File: src/rtl/trip_control_pkg.sv
// ============================================================================
// trip_control_pkg : shared trip-state encoding and wheel-circumference limits
// Revision: 1.0
// ============================================================================
`default_nettype none

package trip_control_pkg;

  typedef enum logic [1:0] {
    ST_IDLE  = 2'd0,
    ST_SETUP = 2'd1,
    ST_RUN   = 2'd2,
    ST_PAUSE = 2'd3
  } trip_state_t;

  localparam int CIRC_W = 8;
  localparam logic [CIRC_W-1:0] CIRC_DEFAULT = 8'd220;
  localparam logic [CIRC_W-1:0] CIRC_MIN     = 8'd100;
  localparam logic [CIRC_W-1:0] CIRC_MAX     = 8'd250;

  // One saturating step of the circumference, up or down.
  function automatic logic [CIRC_W-1:0] circ_step(input logic [CIRC_W-1:0] c,
                                                  input logic up);
    logic [CIRC_W-1:0] r;
    if (up) begin
      r = (c >= CIRC_MAX) ? CIRC_MAX : c + 8'd1;
    end else begin
      r = (c <= CIRC_MIN) ? CIRC_MIN : c - 8'd1;
    end
    return r;
  endfunction

endpackage

`default_nettype wire

File: src/rtl/trip_control_if.sv
// ============================================================================
// trip_if : button/reed inputs and trip outputs of the bike-computer sequencer
// Revision: 1.0
// ============================================================================
`default_nettype none

interface trip_if;
  import trip_control_pkg::*;

  logic              reed_raw;
  logic              start_stop;
  logic              clear;
  logic              setup;
  logic              plus;
  logic              minus;
  logic              reed_pulse;
  logic              enable;
  logic              dist_reset;
  logic [CIRC_W-1:0] circ;
  trip_state_t       state;

  modport master (
    output reed_raw, start_stop, clear, setup, plus, minus,
    input  reed_pulse, enable, dist_reset, circ, state
  );

  modport slave (
    input  reed_raw, start_stop, clear, setup, plus, minus,
    output reed_pulse, enable, dist_reset, circ, state
  );
endinterface

`default_nettype wire

File: src/rtl/trip_control_reed_debounce.sv
// ============================================================================
// reed_debounce : 2-FF synchronizer, level debouncer, rising-edge pulse
// Revision: 1.0
// ============================================================================
`default_nettype none

module reed_debounce #(
  parameter int DEBOUNCE_CYC = 4
) (
  input  wire  logic clock,
  input  wire  logic reset,
  input  wire  logic reed_raw,
  output logic       reed_pulse
);

  localparam int CNT_W = (DEBOUNCE_CYC > 1) ? $clog2(DEBOUNCE_CYC) : 1;
  localparam logic [CNT_W-1:0] CNT_LAST = CNT_W'(DEBOUNCE_CYC - 1);

  logic             sync1;
  logic             sync2;
  logic             level;
  logic             level_d;
  logic [CNT_W-1:0] cnt;

  always_ff @(posedge clock or posedge reset) begin
    if (reset) begin
      sync1      <= 1'b0;
      sync2      <= 1'b0;
      level      <= 1'b0;
      level_d    <= 1'b0;
      cnt        <= '0;
      reed_pulse <= 1'b0;
    end else begin
      sync1      <= reed_raw;
      sync2      <= sync1;
      level_d    <= level;
      reed_pulse <= level & ~level_d;
      // Any sample agreeing with the current level restarts the count.
      if (sync2 == level) begin
        cnt <= '0;
      end else if (cnt == CNT_LAST) begin
        level <= sync2;
        cnt   <= '0;
      end else begin
        cnt <= cnt + 1'b1;
      end
    end
  end

endmodule

`default_nettype wire

File: src/rtl/trip_control.sv
// ============================================================================
// trip_control : trip FSM, auto-pause timeout and circumference register
// Revision: 1.0
// ============================================================================
`default_nettype none

module trip_control
  import trip_control_pkg::*;
#(
  parameter int DEBOUNCE_CYC = 4,
  parameter int STOP_TIMEOUT = 2000
) (
  input wire logic clock,
  input wire logic reset,
  trip_if.slave    bus
);

  localparam int TO_W = (STOP_TIMEOUT > 2) ? $clog2(STOP_TIMEOUT) : 1;
  localparam logic [TO_W-1:0] TO_LAST = TO_W'(STOP_TIMEOUT - 1);

  trip_state_t       state;
  logic [CIRC_W-1:0] circ;
  logic              enable;
  logic              dist_reset;
  logic [TO_W-1:0]   tcnt;
  logic              reed_pulse;
  logic              timeout_hit;

  reed_debounce #(
    .DEBOUNCE_CYC (DEBOUNCE_CYC)
  ) u_reed (
    .clock      (clock),
    .reset      (reset),
    .reed_raw   (bus.reed_raw),
    .reed_pulse (reed_pulse)
  );

  assign timeout_hit = (tcnt == TO_LAST) && !reed_pulse;

  always_ff @(posedge clock or posedge reset) begin
    if (reset) begin
      state      <= ST_IDLE;
      circ       <= CIRC_DEFAULT;
      enable     <= 1'b0;
      dist_reset <= 1'b0;
      tcnt       <= '0;
    end else begin
      dist_reset <= 1'b0;
      case (state)
        ST_IDLE: begin
          if (bus.clear) begin
            dist_reset <= 1'b1;
          end else if (bus.start_stop) begin
            state  <= ST_RUN;
            enable <= 1'b1;
            tcnt   <= '0;
          end else if (bus.setup) begin
            state <= ST_SETUP;
          end
        end
        ST_SETUP: begin
          if (bus.setup) begin
            state <= ST_IDLE;
          end else if (bus.plus) begin
            circ <= circ_step(circ, 1'b1);
          end else if (bus.minus) begin
            circ <= circ_step(circ, 1'b0);
          end
        end
        ST_RUN: begin
          // Counter saturates at its last value; a clear keeps us in RUN regardless.
          if (reed_pulse) begin
            tcnt <= '0;
          end else if (tcnt != TO_LAST) begin
            tcnt <= tcnt + 1'b1;
          end
          if (bus.clear) begin
            dist_reset <= 1'b1;
          end else if (bus.start_stop) begin
            state  <= ST_IDLE;
            enable <= 1'b0;
          end else if (timeout_hit) begin
            state  <= ST_PAUSE;
            enable <= 1'b0;
          end
        end
        ST_PAUSE: begin
          if (bus.clear) begin
            dist_reset <= 1'b1;
          end else if (bus.start_stop) begin
            state <= ST_IDLE;
          end else if (reed_pulse) begin
            state  <= ST_RUN;
            enable <= 1'b1;
            tcnt   <= '0;
          end
        end
        default: begin
          state  <= ST_IDLE;
          enable <= 1'b0;
        end
      endcase
    end
  end

  assign bus.state      = state;
  assign bus.circ       = circ;
  assign bus.enable     = enable;
  assign bus.dist_reset = dist_reset;
  assign bus.reed_pulse = reed_pulse;

endmodule

`default_nettype wire
File: src/flat_wrapper.sv
// flat-port wrapper written by rule: the top's interface ports become plain ports
module trip_control_flat import trip_control_pkg::*;
#(
  parameter int DEBOUNCE_CYC = 4,
  parameter int STOP_TIMEOUT = 2000
)
  (clock, reset, bus_reed_raw, bus_start_stop, bus_clear, bus_setup, bus_plus, bus_minus, bus_reed_pulse, bus_enable, bus_dist_reset, bus_circ, bus_state);
  trip_if bus_i ();
  input wire logic clock;
  input wire logic reset;
  input wire logic [$bits(bus_i.reed_raw)-1:0] bus_reed_raw;
  input wire logic [$bits(bus_i.start_stop)-1:0] bus_start_stop;
  input wire logic [$bits(bus_i.clear)-1:0] bus_clear;
  input wire logic [$bits(bus_i.setup)-1:0] bus_setup;
  input wire logic [$bits(bus_i.plus)-1:0] bus_plus;
  input wire logic [$bits(bus_i.minus)-1:0] bus_minus;
  output wire logic [$bits(bus_i.reed_pulse)-1:0] bus_reed_pulse;
  output wire logic [$bits(bus_i.enable)-1:0] bus_enable;
  output wire logic [$bits(bus_i.dist_reset)-1:0] bus_dist_reset;
  output wire logic [$bits(bus_i.circ)-1:0] bus_circ;
  output wire logic [$bits(bus_i.state)-1:0] bus_state;
  assign bus_i.reed_raw = bus_reed_raw;
  assign bus_i.start_stop = bus_start_stop;
  assign bus_i.clear = bus_clear;
  assign bus_i.setup = bus_setup;
  assign bus_i.plus = bus_plus;
  assign bus_i.minus = bus_minus;
  assign bus_reed_pulse = bus_i.reed_pulse;
  assign bus_enable = bus_i.enable;
  assign bus_dist_reset = bus_i.dist_reset;
  assign bus_circ = bus_i.circ;
  assign bus_state = bus_i.state;
  trip_control #(.DEBOUNCE_CYC(DEBOUNCE_CYC), .STOP_TIMEOUT(STOP_TIMEOUT)) u_core (.clock(clock), .reset(reset), .bus(bus_i));
endmodule
File: config.mk
export PLATFORM = ihp-sg13g2
export DESIGN_NAME = trip_control_flat
export DESIGN_NICKNAME = d
export VERILOG_FILES = /design/src/rtl/trip_control_pkg.sv /design/src/rtl/trip_control_if.sv /design/src/rtl/trip_control_reed_debounce.sv /design/src/rtl/trip_control.sv /design/src/flat_wrapper.sv
export SDC_FILE = /design/constraint.sdc
export NUM_CORES = 1
export LEC_CHECK = 0
export ABC_AREA = 1
export BUFFER_PORTS_ARGS = -buffer_cell sg13g2_buf_2
export CAP_MARGIN = 20
export CORE_MARGIN = 20
export CORE_UTILIZATION = 45
export DETAILED_ROUTE_END_ITERATION = 12
export HOLD_SLACK_MARGIN = 0.02
export PLACE_DENSITY = 0.62
export SYNTH_ARGS = -nofsm -noshare
export SYNTH_HDL_FRONTEND = slang
export SYNTH_SLANG_ARGS = --single-unit
File: constraint.sdc
create_clock -name clock -period 1.3 [get_ports clock]
set_input_delay 0.13 -clock clock [delete_from_list [all_inputs] [get_ports clock]]
set_output_delay 0.13 -clock clock [all_outputs]
set_load 0.02 [all_outputs]
Yosys cells after proc, flatten, opt, wreduce, memory -nomap -nowiden

Index checks and enable logic that the tools add are counted.

Bits in registers: 30
Bits of input ports: 8
Output and inout bits: 13

Add/subtract/negate cells: 4
Bitwise logic cells: 4
Reductions and logical operators: 11
Mux-type cells: 36
$lt $le $gt $ge: 2
Eq/ne operators: 18

Operators by type and width:

| operator                                                                          | number |
|---|---|
| 11-bit two-way mux                                                                | 7 |
| 11-bit case mux with 3 select lines                                               | 1 |
| 8-bit two-way mux                                                                 | 4 |
| 2-bit two-way mux                                                                 | 12 |
| 2-bit inequality test (second input constant)                                     | 7 |
| 7-bit AND reduction                                                               | 2 |
| 11-bit by 1-bit adder with 11-bit output (second input constant)                  | 1 |
| 11-bit equality test (second input constant)                                      | 1 |
| 11-bit inequality test (second input constant)                                    | 1 |
| 1-bit two-way mux                                                                 | 10 |
| 8-bit by 1-bit adder with 8-bit output (second input constant)                    | 1 |
| 8-bit greater-or-equal comparator (second input constant)                         | 1 |
| 8-bit by 7-bit less-or-equal comparator with 1-bit output (second input constant) | 1 |
| 2-bit case mux with 4 select lines                                                | 1 |
| 8-bit AND reduction                                                               | 1 |
| 8-bit by 1-bit subtractor with 8-bit output (second input constant)               | 1 |
| 2-bit equality test (second input constant)                                       | 3 |
| 3-bit by 2-bit inequality test with 1-bit output (second input constant)          | 2 |
| 3-bit inequality test (second input constant)                                     | 2 |
| 1-bit inverter                                                                    | 3 |
| 1-bit case mux with 3 select lines                                                | 1 |
| 3-bit AND reduction                                                               | 1 |
| 3-bit nonzero test                                                                | 1 |
| 3-bit OR reduction                                                                | 1 |
| other kinds (9)                                                                   | 9 |

Logic depth before layout (Yosys ltp)

Gate-level depths: netlist of run 1.

Depth in word-level cells: 6
Gate-level depth with buffers: 10
Gate-level depth less buffers: 10

Hierarchy

From an unflattened synthesis of run 1, not the netlist that was laid out.

Cells, all modules: 225
Area, all modules: 3,097.1 sq um

Modules (own cells, without submodules):

| module        | area each (sq um) | instances | sequential area each (sq um) | cells each |
|---|---|---|---|---|
| trip_control  | 2,665.3           | 1         | 1,126.7                      | 208 |
| reed_debounce | 431.8             | 1         | 342.9                        | 17 |

Least setup slack after synthesis of run 1

OpenSTA, ideal clock, no wires.

Kind: register to register
From: reg u_core.state[0], in the netlist u_core.bus.state[0]
To: reg u_core.tcnt[9]
Required time: 1,183 ps
Cell stages (with the launch flop): 9
Path slack: 253 ps
Library setup time: 117 ps
Arrival: 931 ps
Path buffers: 0
Path through: dfrbpq_1 -> inv_1 -> nand2_2 -> nor2_2 -> inv_1 -> a21oi_1 -> nor2b_1 -> nand2_1 -> nand2_1

Cells in the longest elaborated chain, start to end: 3
Elaborated cells on any way between the ends: 12

Ends and longest elaborated chain:

| what                                                                                            | RTL line           | text |
|---|---|---|
| start, declared                                                                                 | trip_control.sv:21 | `trip_state_t state;` |
| start signal, assigned                                                                          | trip_control.sv:42 | `state <= ST_IDLE;` |
| start signal, assigned                                                                          | trip_control.sv:54 | `state <= ST_RUN;` |
| start signal, assigned                                                                          | trip_control.sv:58 | `state <= ST_SETUP;` |
| 2-bit equality test / 2-bit zero test (equally long branches)                                   | trip_control.sv:49 | `case (state)` |
| 3-bit by 2-bit inequality test with 1-bit output (no source line), or another cell as far along | -                  |  |
| 7-bit AND reduction (no source line)                                                            | -                  |  |
| end signal, assigned                                                                            | trip_control.sv:75 | `tcnt <= tcnt + 1'b1;` |
| end, declared                                                                                   | trip_control.sv:25 | `logic [TO_W-1:0] tcnt;` |

Several ways; a longest one is shown, not always the timed one.
A chain may end at the register's enable or synchronous reset.

Worst setup path after layout of run 1

From: reg u_core.tcnt[0]
To: reg u_core.tcnt[6]

Cells in the longest elaborated chain, start to end: 4
Elaborated cells on any way between the ends: 7

Ends and longest elaborated chain:

| what                                     | RTL line           | text |
|---|---|---|
| 11-bit by 1-bit adder with 11-bit output | trip_control.sv:75 |  |
| 11-bit two-way mux                       | trip_control.sv:74 | `end else if (tcnt != TO_LAST) begin` |
| 11-bit two-way mux                       | trip_control.sv:72 | `if (reed_pulse) begin` |
| 11-bit case mux with 3 select lines      | trip_control.sv:49 |  |

Several ways; a longest one is shown, not always the timed one. The select of a mux whose other input is x is not followed.

==> impl_metrics.env, run 1 <==
export IMPL_finClkSkew_ns=0.006145
export IMPL_die_area_um2=15230
export IMPL_synth_top_cells_by_area="dfrbpq_1 (47%), nand2_1 (16%), nand3_1 (8.1%)"
export IMPL_tns_ns=0
export IMPL_grt_overflow_total=0
export IMPL_ir_worst_vdd_uv=11280
export IMPL_timing_final_crit_share_pct=88.70
export IMPL_ys_seq_area_share_pct=46.93
export IMPL_numCtsBuffers=9
export IMPL_grt_max_degree=9
export IMPL_maxSlewViolCount=0
export IMPL_avgRoutedWirePerCell_um=19.10
export IMPL_r2r_start="u_core.tcnt[0]$_DFFE_PP0P_"
export IMPL_insertion_delay_ns=0.22
export IMPL_cp_max_fo=6
export IMPL_place_gp_congestion=0.5163
export IMPL_tap_cells=0
export IMPL_regToRegEndpoint="u_core.tcnt[6]$_DFFE_PP0P_"
export IMPL_clock_fmax_mhz=867.3
export IMPL_drtIter0Drc=61
export IMPL_wl_metal2_mm=2.789
export IMPL_hpwl_mm=4.085
export IMPL_hold_depth=3
export IMPL_ys_warn_count=1
export IMPL_ant_nets=0
export IMPL_min_path_type="input pin to register"
export IMPL_syn_inst=236
export IMPL_drv_fanout=0
export IMPL_num_antenna_cells=0
export IMPL_cts_root_buffer="buf_4"
export IMPL_antenna_found_initial=0
export IMPL_path_buf_inv=0
export IMPL_avgSynthCellArea_um2=13.27
export IMPL_drc=0
export IMPL_worstSetupEndpointType="register"
export IMPL_drive_above_1_share_pct=13.31
export IMPL_synth_top_area_share_pct=46.93
export IMPL_synthToLayoutAreaGrowth_pct=13.09
export IMPL_io_pins=21
export IMPL_finalCoreUtilization_pct=53.73
export IMPL_status="finished clean"
export IMPL_worstPathCellList="nand3_1, nor2_2, nand3_1, nor2_1, nand3b_1, o21ai_1"
export IMPL_drt_total_wl_mm=5.309
export IMPL_core_area_um2=6592
export IMPL_port_buffers=20
export IMPL_crit_slowest_cell="nand3_1"
export IMPL_rows=21
export IMPL_slew_headroom_pct=89.87
export IMPL_p_per_area_nw_per_um2=935.4
export IMPL_ff2ff_path_depth=6
export IMPL_clkSlewWorstSetupHoldPaths_ns=0.04
export IMPL_start_util_pct=47.51
export IMPL_max_stage_delay_ns=0.22
export IMPL_first_global_vias=1626
export IMPL_cp_top_family="simple AND/OR/NAND/NOR gates"
export IMPL_grt_pass1_wl_mm=9.086
export IMPL_fp_dieH_um=123.4
export IMPL_rsz0062_at_grt="no"
export IMPL_cts_tree="built"
export IMPL_synth_seq_cells=30
export IMPL_whs_endpoint="u_core.bus.dist_reset$_DFF_PP0_"
export IMPL_setup_violations=0
export IMPL_crit_arrival_ns=1.25
export IMPL_synth_nets=244
export IMPL_clockBufferDepth=2
export IMPL_path_common_cell="nand3_1"
export IMPL_viasPerCell=5.687
export IMPL_wl_metal4_um=86
export IMPL_clkSinkCount=30
export IMPL_wl_metal3_mm=2.415
export IMPL_crit_cells=6
export IMPL_final_cell_mix="nand2_1 (70), inv_1 (31), dfrbpq_1 (30)"
export IMPL_synth_top_area_cell="dfrbpq_1"
export IMPL_cap_violations=0
export IMPL_die_width_um=123.4
export IMPL_final_common_cell="nand2_1"
export IMPL_cp_required_ns=1.40
export IMPL_min_from="bus_clear"
export IMPL_vias=1581
export IMPL_gr_usage_all_layers_pct=5.224
export IMPL_r2r_slack_ns=0.15
export IMPL_crit_type="register to register"
export IMPL_finalHoldViolCount=0
export IMPL_h_tree_depth=3
export IMPL_synth_area_um2=3132
export IMPL_critPathLaunchType="register"
export IMPL_p_leak_nw=204.7
export IMPL_fin_nets=286
export IMPL_synth_cell_types=20
export IMPL_tightest_slew_ns=0.2540
export IMPL_drt_first_pass_iters=4
export IMPL_min_period_ns=1.153
-- layout make-up --
class                      count  area [um2]
clock buffer                   9       130.6
clock inverter                 2       10.89
fill                         388        3050
inverter                      31       172.4
multi-input combinational    174        1481
sequential                    30        1470
timing repair buffer          32       277.6
-- worst min-delay path, stage by stage --
cell and delay [ns]:
buf_2 0.06, o21ai_1 0.06, inv_1 0.03
-- worst max-delay path by stage --
stage                                    startpoint                        endpoint  slack [ns]
floorplan           u_core.bus.state[0]$_DFFE_PP0P_      u_core.tcnt[9]$_DFFE_PP0P_        0.25
global placement    u_core.bus.state[1]$_DFFE_PP0P_  u_core.bus.circ[1]$_DFFE_PP0P_        0.13
detailed placement  u_core.bus.state[1]$_DFFE_PP0P_  u_core.bus.circ[1]$_DFFE_PP0P_        0.13
CTS                 u_core.bus.state[1]$_DFFE_PP0P_  u_core.bus.circ[1]$_DFFE_PP0P_        0.11
global route        u_core.bus.state[1]$_DFFE_PP0P_      u_core.tcnt[7]$_DFFE_PP0P_       0.005
finish                   u_core.tcnt[0]$_DFFE_PP0P_      u_core.tcnt[6]$_DFFE_PP0P_        0.15
-- what timing repair did --
action                     in CTS  in global routing
hold buffers                    1                  0
setup endpoints to repair       0                  3
resized for setup               0                  1
setup buffers                   0                  0
hold endpoints to repair        1                  0
-- per-stage QoR --
| stage | power [mW] | cells | instance area (um2) | setup slack [ns] | hold slack, ns |
|---|---|---|---|---|---|
| floorplan | 2.510 | 236 | 3132 | 0.2528 | 0.1622 |
| global placement | 2.865 | 266 | 3378 | 0.1271 | 0.1865 |
| detailed placement | 2.858 | 266 | 3378 | 0.1332 | 0.1888 |
| CTS | 3.338 | 278 | 3536 | 0.1120 | 0.08348 |
| global route | 3.542 | 278 | 3542 | 0.004617 | 0.08852 |
| finish | 3.313 | 278 | 3542 | 0.1470 | 0.09445 |
-- per-layer routing --
layer / GRT usage, % / share of wire, % / up-vias
Metal1: - / - / 865
Metal2: 13.10 / 53 / 699
Metal3: 8.368 / 45 / 15
Metal4: 0 / 1.6 / 2
Metal5: 0 / 0.32 / -
-- kinds of logic after synthesis --
family / Yosys count / synth area share (%)
and+or+nand+nor: 143 / 37.02
buffers and inverters: 32 / 5.968
DFF: 30 / 46.93
AOI/OAI and AO/OA: 26 / 7.646
xor gates and xnor gates: 4 / 1.854
muxes: 1 / 0.5794
-- power breakdown --
part / switching (mW) / internal [mW] / total [mW]
Clock: 0.218 / 0.257 / 0.475
Combinational: 0.654 / 0.407 / 1.06
Sequential: 0.153 / 1.62 / 1.78
Total: 1.03 / 2.29 / 3.31
-- synthesized netlist by cell type --
master / number
dfrbpq_1: 30
buf_4: 1
nor2_2: 2
nand2_2: 1
nor3_1: 3
nor3_2: 2
nor2_1: 21
nand4_1: 2
inv_2: 2
mux2_1: 1
nand2_1: 70
a22oi_1: 2
o21ai_1: 13
nor2b_1: 7
nand2b_1: 6
inv_1: 29
nand3b_1: 1
a21oi_1: 11
xnor2_1: 4
nand3_1: 28
-- registers in the layout, indices dropped and copies added, names as in the netlist --
| name | flops |
|---|---|
| u_core.tcnt | 11 |
| u_core.u_reed.reed_pulse | 1 |
| u_core.bus.circ | 8 |
| u_core.u_reed.sync2 | 1 |
| u_core.bus.dist_reset | 1 |
| u_core.bus.enable | 1 |
| u_core.u_reed.level | 1 |
| u_core.u_reed.level_d | 1 |
| u_core.u_reed.cnt | 2 |
| u_core.bus.state | 2 |
| u_core.u_reed.sync1 | 1 |
No activity file was read; power rests on OpenSTA's default activity.
==> inputs of run 2 (changes only) <==
- CORE_UTILIZATION: 45 -> 35
- PLACE_DENSITY: 0.62 -> 0.5
- clock period: 1.3 -> 1.4 ns (I/O delays scaled with it)
==> run 2 against run 1 <==
  * First-iteration DRC count is 4.9% higher
  * Critical path depth is 3 higher
  * Die area is 19% higher
  * Sequential power is 7% lower
  * Clock power is 7.4% lower
  * Fmax is 6.6% lower
  * Largest power group unchanged
  * Cell area is 0.77% lower
==> impl_metrics.env, run 2 (synthesis results as in run 1) <==
export IMPL_status="finished clean"
export IMPL_finalNonFillerCells=275
export IMPL_tightest_slew_ns=0.2528
export IMPL_rsz0062_at_grt="no"
export IMPL_tap_cells=0
export IMPL_maxSlewViolCount=0
export IMPL_crit_type="register to register"
export IMPL_fin_nets=283
export IMPL_grt_overflow_total=0
export IMPL_ant_nets=0
export IMPL_finalCoreUtilization_pct=41.18
export IMPL_drc=0
export IMPL_vias=1526
export IMPL_finalHoldViolCount=0
export IMPL_finClkSkew_ns=0.003803
export IMPL_core_area_um2=8535
export IMPL_regMostFlops="u_core.tcnt"
export IMPL_cp_max_fo=8
export IMPL_top_regs="u_core.tcnt (11), u_core.bus.circ (8)"
export IMPL_die_area_um2=18110
export IMPL_min_period_ns=1.235
export IMPL_min_from="bus_clear"
export IMPL_cap_violations=0
export IMPL_slew_headroom_pct=89.92
export IMPL_ir_worst_vdd_uv=5889
export IMPL_grt_pass1_wl_mm=9.201
export IMPL_io_pins=21
export IMPL_rows=24
export IMPL_clockBufferDepth=2
export IMPL_grt_max_degree=9
export IMPL_insertion_delay_ns=0.22
export IMPL_place_inst=263
export IMPL_post_route_cell_area_um2=3514
export IMPL_place_area_um2=3357
export IMPL_numCtsBuffers=9
export IMPL_r2r_start="u_core.bus.state[0]$_DFFE_PP0P_"
export IMPL_fp_dieH_um=134.6
export IMPL_finalPower_mw=3.065
export IMPL_drt_first_pass_iters=4
export IMPL_post_cts_setup_buffers=0
export IMPL_timing_final_crit_share_pct=88.23
export IMPL_largest_reg_flops=11
export IMPL_cts_resized=0
export IMPL_clkSinkCount=30
export IMPL_clkSlewWorstSetupHoldPaths_ns=0.04
export IMPL_worstSetupEndpointType="register"
export IMPL_min_path_type="input pin to register"
export IMPL_critPathLaunchType="register"
export IMPL_first_global_vias=1579
export IMPL_avgRoutedWirePerCell_um=19.93
export IMPL_setup_violations=0
export IMPL_viasPerCell=5.549
export IMPL_crit_arrival_ns=1.33
export IMPL_tns_ns=0
export IMPL_final_cell_mix="nand2_1 (70), inv_1 (31), dfrbpq_1 (30)"
export IMPL_drive_above_1_share_pct=13.09
export IMPL_p_leak_nw=321.8
export IMPL_drv_fanout=0
export IMPL_cp_required_ns=1.49
export IMPL_place_gp_congestion=0.4793
export IMPL_drt_total_wl_mm=5.480
export IMPL_die_width_um=134.6
export IMPL_synthToLayoutAreaGrowth_pct=12.22
export IMPL_h_tree_depth=3
export IMPL_start_util_pct=36.69
export IMPL_p_per_area_nw_per_um2=872.2
export IMPL_cts_root_buffer="buf_4"
export IMPL_num_antenna_cells=0
export IMPL_port_buffers=20
export IMPL_final_common_cell="nand2_1"
export IMPL_hold_buffers=1
export IMPL_drtIter0Drc=64
export IMPL_gr_usage_all_layers_pct=4.599
export IMPL_antenna_found_initial=0
export IMPL_clock_fmax_mhz=809.6
export IMPL_hpwl_mm=4.256
export IMPL_worstSetupStartpoint="u_core.bus.state[0]$_DFFE_PP0P_"
export IMPL_cts_tree="built"
run 2: layer usage:
layer / global-route usage (%) / wire (um)
Metal2: 11.13 / 2897
Metal3: 7.677 / 2577
Metal4: 0 / 5
Metal5: 0 / 0
run 2: layout make-up:
| class | instances | area (um2) |
|---|---|---|
| clock inverter | 2 | 10.89 |
| sequential | 30 | 1470 |
| fill | 567 | 5020 |
| inverter | 31 | 172.4 |
| clock buffer | 9 | 130.6 |
| timing repair buffer | 29 | 255.8 |
| multi-input combinational | 174 | 1475 |
run 2: critical path, cell delays in order, from the launching register on:
cell and delay, ns:
dfrbpq_1 0.24, inv_1 0.10, nand2_2 0.09, nor2_2 0.15, nand3_1 0.11, nand2_1 0.07
inv_2 0.08, buf_1 0.11, nand2_1 0.06, nor2b_1 0.10
run 2: through the flow:
step           hold slack (ns)  setup slack [ns]
5_1_grt                0.08404           0.02941
3_3_place_gp            0.1879            0.1525
2_1_floorplan           0.1722            0.3528
4_1_cts                0.09020            0.1605
6_report                0.1007            0.1649
3_5_place_dp            0.1874            0.1835
run 2: report_power, final:
group / total [mW] / switching (mW) / internal [mW]
logic: 0.964 / 0.598 / 0.366
clock network: 0.440 / 0.201 / 0.239
registers: 1.66 / 0.154 / 1.51
run 2: worst paths after layout:
kind                            slack (ns)  cells past startpoint                              end
worst min-delay path                  0.10                      3  u_core.bus.dist_reset$_DFF_PP0_
worst min register to register        0.20                      0    u_core.u_reed.sync2$_DFF_PP0_
max in group asynchronous             0.88                      3       u_core.tcnt[1]$_DFFE_PP0P_
worst max register to register        0.16                      9       u_core.tcnt[7]$_DFFE_PP0P_
min in group asynchronous             0.21                      2   u_core.bus.circ[2]$_DFFE_PP1P_
worst max-delay path                  0.16                      9       u_core.tcnt[7]$_DFFE_PP0P_
==> inputs of run 3 (changes only) <==
- RECOVER_POWER: default -> 100
==> run 3 against run 2 <==
  * Critical endpoint unchanged
  * Clock power hardly changed
  * Count of clock-buffer cells in the layout did not move
  * Wire length hardly changed
==> impl_metrics.env, run 3 (synthesis results as in run 1) <==
export IMPL_status="finished clean"
export IMPL_ant_nets=0
export IMPL_clkSlewWorstSetupHoldPaths_ns=0.04
export IMPL_min_path_type="input pin to register"
export IMPL_finalPower_mw=3.030
export IMPL_final_common_cell="nand2_1"
export IMPL_crit_slowest_cell="dfrbpq_1"
export IMPL_p_leak_nw=321.5
export IMPL_rows=24
export IMPL_cts_tree="built"
export IMPL_finalCoreUtilization_pct=40.88
export IMPL_path_common_cell="nand2_1"
export IMPL_cap_violations=0
export IMPL_rsz0062_at_grt="no"
export IMPL_drt_first_pass_iters=4
export IMPL_drc=0
export IMPL_h_tree_depth=3
export IMPL_min_period_ns=1.234
export IMPL_fin_nets=283
export IMPL_post_cts_setup_buffers=0
export IMPL_place_inst=263
export IMPL_first_global_vias=1579
export IMPL_setup_violations=0
export IMPL_slew_headroom_pct=89.92
export IMPL_crit_arrival_ns=1.33
export IMPL_num_antenna_cells=0
export IMPL_top_regs="u_core.tcnt (11), u_core.bus.circ (8)"
export IMPL_grt_pass1_wl_mm=9.201
export IMPL_worstPathCellList="inv_1, nand2_2, nor2_2, nand3_1, nand2_1, inv_2, buf_1, nand2_1, nor2b_1"
export IMPL_synthToLayoutAreaGrowth_pct=11.41
export IMPL_place_gp_congestion=0.4793
export IMPL_clockBufferDepth=2
export IMPL_io_pins=21
export IMPL_setup_ws_ns=0.1663
export IMPL_clock_fmax_mhz=810.6
export IMPL_timing_final_crit_share_pct=88.12
export IMPL_cts_root_buffer="buf_4"
export IMPL_finalNonFillerCells=275
export IMPL_insertion_delay_ns=0.22
export IMPL_fill_cells=575
export IMPL_tightest_slew_ns=0.2528
export IMPL_finClkSkew_ns=0.003790
export IMPL_whs_ns=0.1011
export IMPL_drt_total_wl_mm=5.481
export IMPL_die_width_um=134.6
export IMPL_grt_overflow_total=0
export IMPL_tap_cells=0
export IMPL_post_route_cell_area_um2=3489
export IMPL_critPathLaunchType="register"
export IMPL_start_util_pct=36.69
export IMPL_ir_worst_vdd_uv=5857
export IMPL_avgRoutedWirePerCell_um=19.93
export IMPL_cp_max_fo=8
export IMPL_finalHoldViolCount=0
export IMPL_viasPerCell=5.553
export IMPL_wl_metal3_mm=2.587
export IMPL_die_area_um2=18110
export IMPL_worstSetupEndpointType="register"
export IMPL_place_ws_ns=0.1835
export IMPL_clkSinkCount=30
export IMPL_core_area_um2=8535
export IMPL_regMostFlops="u_core.tcnt"
export IMPL_drive_above_1_share_pct=8.000
export IMPL_topRoutingLayerUsed="Metal4"
export IMPL_max_stage_delay_ns=0.24
export IMPL_wl_metal4_um=4
export IMPL_wl_metal2_mm=2.889
export IMPL_gr_usage_all_layers_pct=4.599
export IMPL_cp_top_family="simple AND/OR/NAND/NOR gates"
export IMPL_maxSlewViolCount=0
export IMPL_largest_reg_flops=11
export IMPL_cp_required_ns=1.49
export IMPL_path_buf_inv=3
export IMPL_drtIter0Drc=68
export IMPL_p_per_area_nw_per_um2=868.3
export IMPL_antenna_found_initial=0
export IMPL_grt_max_degree=9
export IMPL_hpwl_mm=4.256
export IMPL_tns_ns=0
export IMPL_drv_fanout=0
export IMPL_crit_type="register to register"
export IMPL_final_cell_mix="nand2_1 (70), inv_1 (32), dfrbpq_1 (30)"
export IMPL_place_area_um2=3357
export IMPL_fp_dieH_um=134.6
export IMPL_numCtsBuffers=9
export IMPL_port_buffers=20
export IMPL_vias=1527
## run 3: worst paths after layout
kind | end | startpoint | cells after the start | slack (ns)
worst min-delay path | u_core.bus.dist_reset$_DFF_PP0_ | bus_clear | 3 | 0.10
worst max register to register | u_core.tcnt[7]$_DFFE_PP0P_ | u_core.bus.state[0]$_DFFE_PP0P_ | 9 | 0.17
worst max-delay path | u_core.tcnt[7]$_DFFE_PP0P_ | u_core.bus.state[0]$_DFFE_PP0P_ | 9 | 0.17
max in group asynchronous | u_core.tcnt[1]$_DFFE_PP0P_ | reset | 3 | 0.88
min in group asynchronous | u_core.bus.circ[2]$_DFFE_PP1P_ | reset | 2 | 0.22
worst min register to register | u_core.u_reed.sync2$_DFF_PP0_ | u_core.u_reed.sync1$_DFF_PP0_ | 0 | 0.20
## run 3: metal layers
| metal | vias to the layer above | track usage (%) |
|---|---|---|
| Metal4 | 0 | 0 |
| Metal1 | 856 | - |
| Metal3 | 2 | 7.677 |
| Metal2 | 669 | 11.13 |
| Metal5 | - | 0 |
## run 3: tightest hold or removal path, cell delays in order
cell     delay, ns
buf_2         0.06
o21ai_1       0.05
inv_1         0.03
## run 3: area by class of cell
class	count	area (um2)	area share [%]
clock inverters	2	10.89	0.3120
clock buffers	9	130.6	3.744
flip-flops and latches	30	1470	42.12
repair buffers	29	232.2	6.656
inverters	31	170.6	4.888
multi-input cells	174	1475	42.28
## run 3: where the power goes
part           switching (mW)  internal [mW]
combinational           0.595          0.336
clock                   0.200          0.239
sequential              0.152           1.51
## run 3: what timing repair did
action,CTS,global route
hold buffers,1,0
hold endpoints to repair,1,0
gates resized for setup,0,0
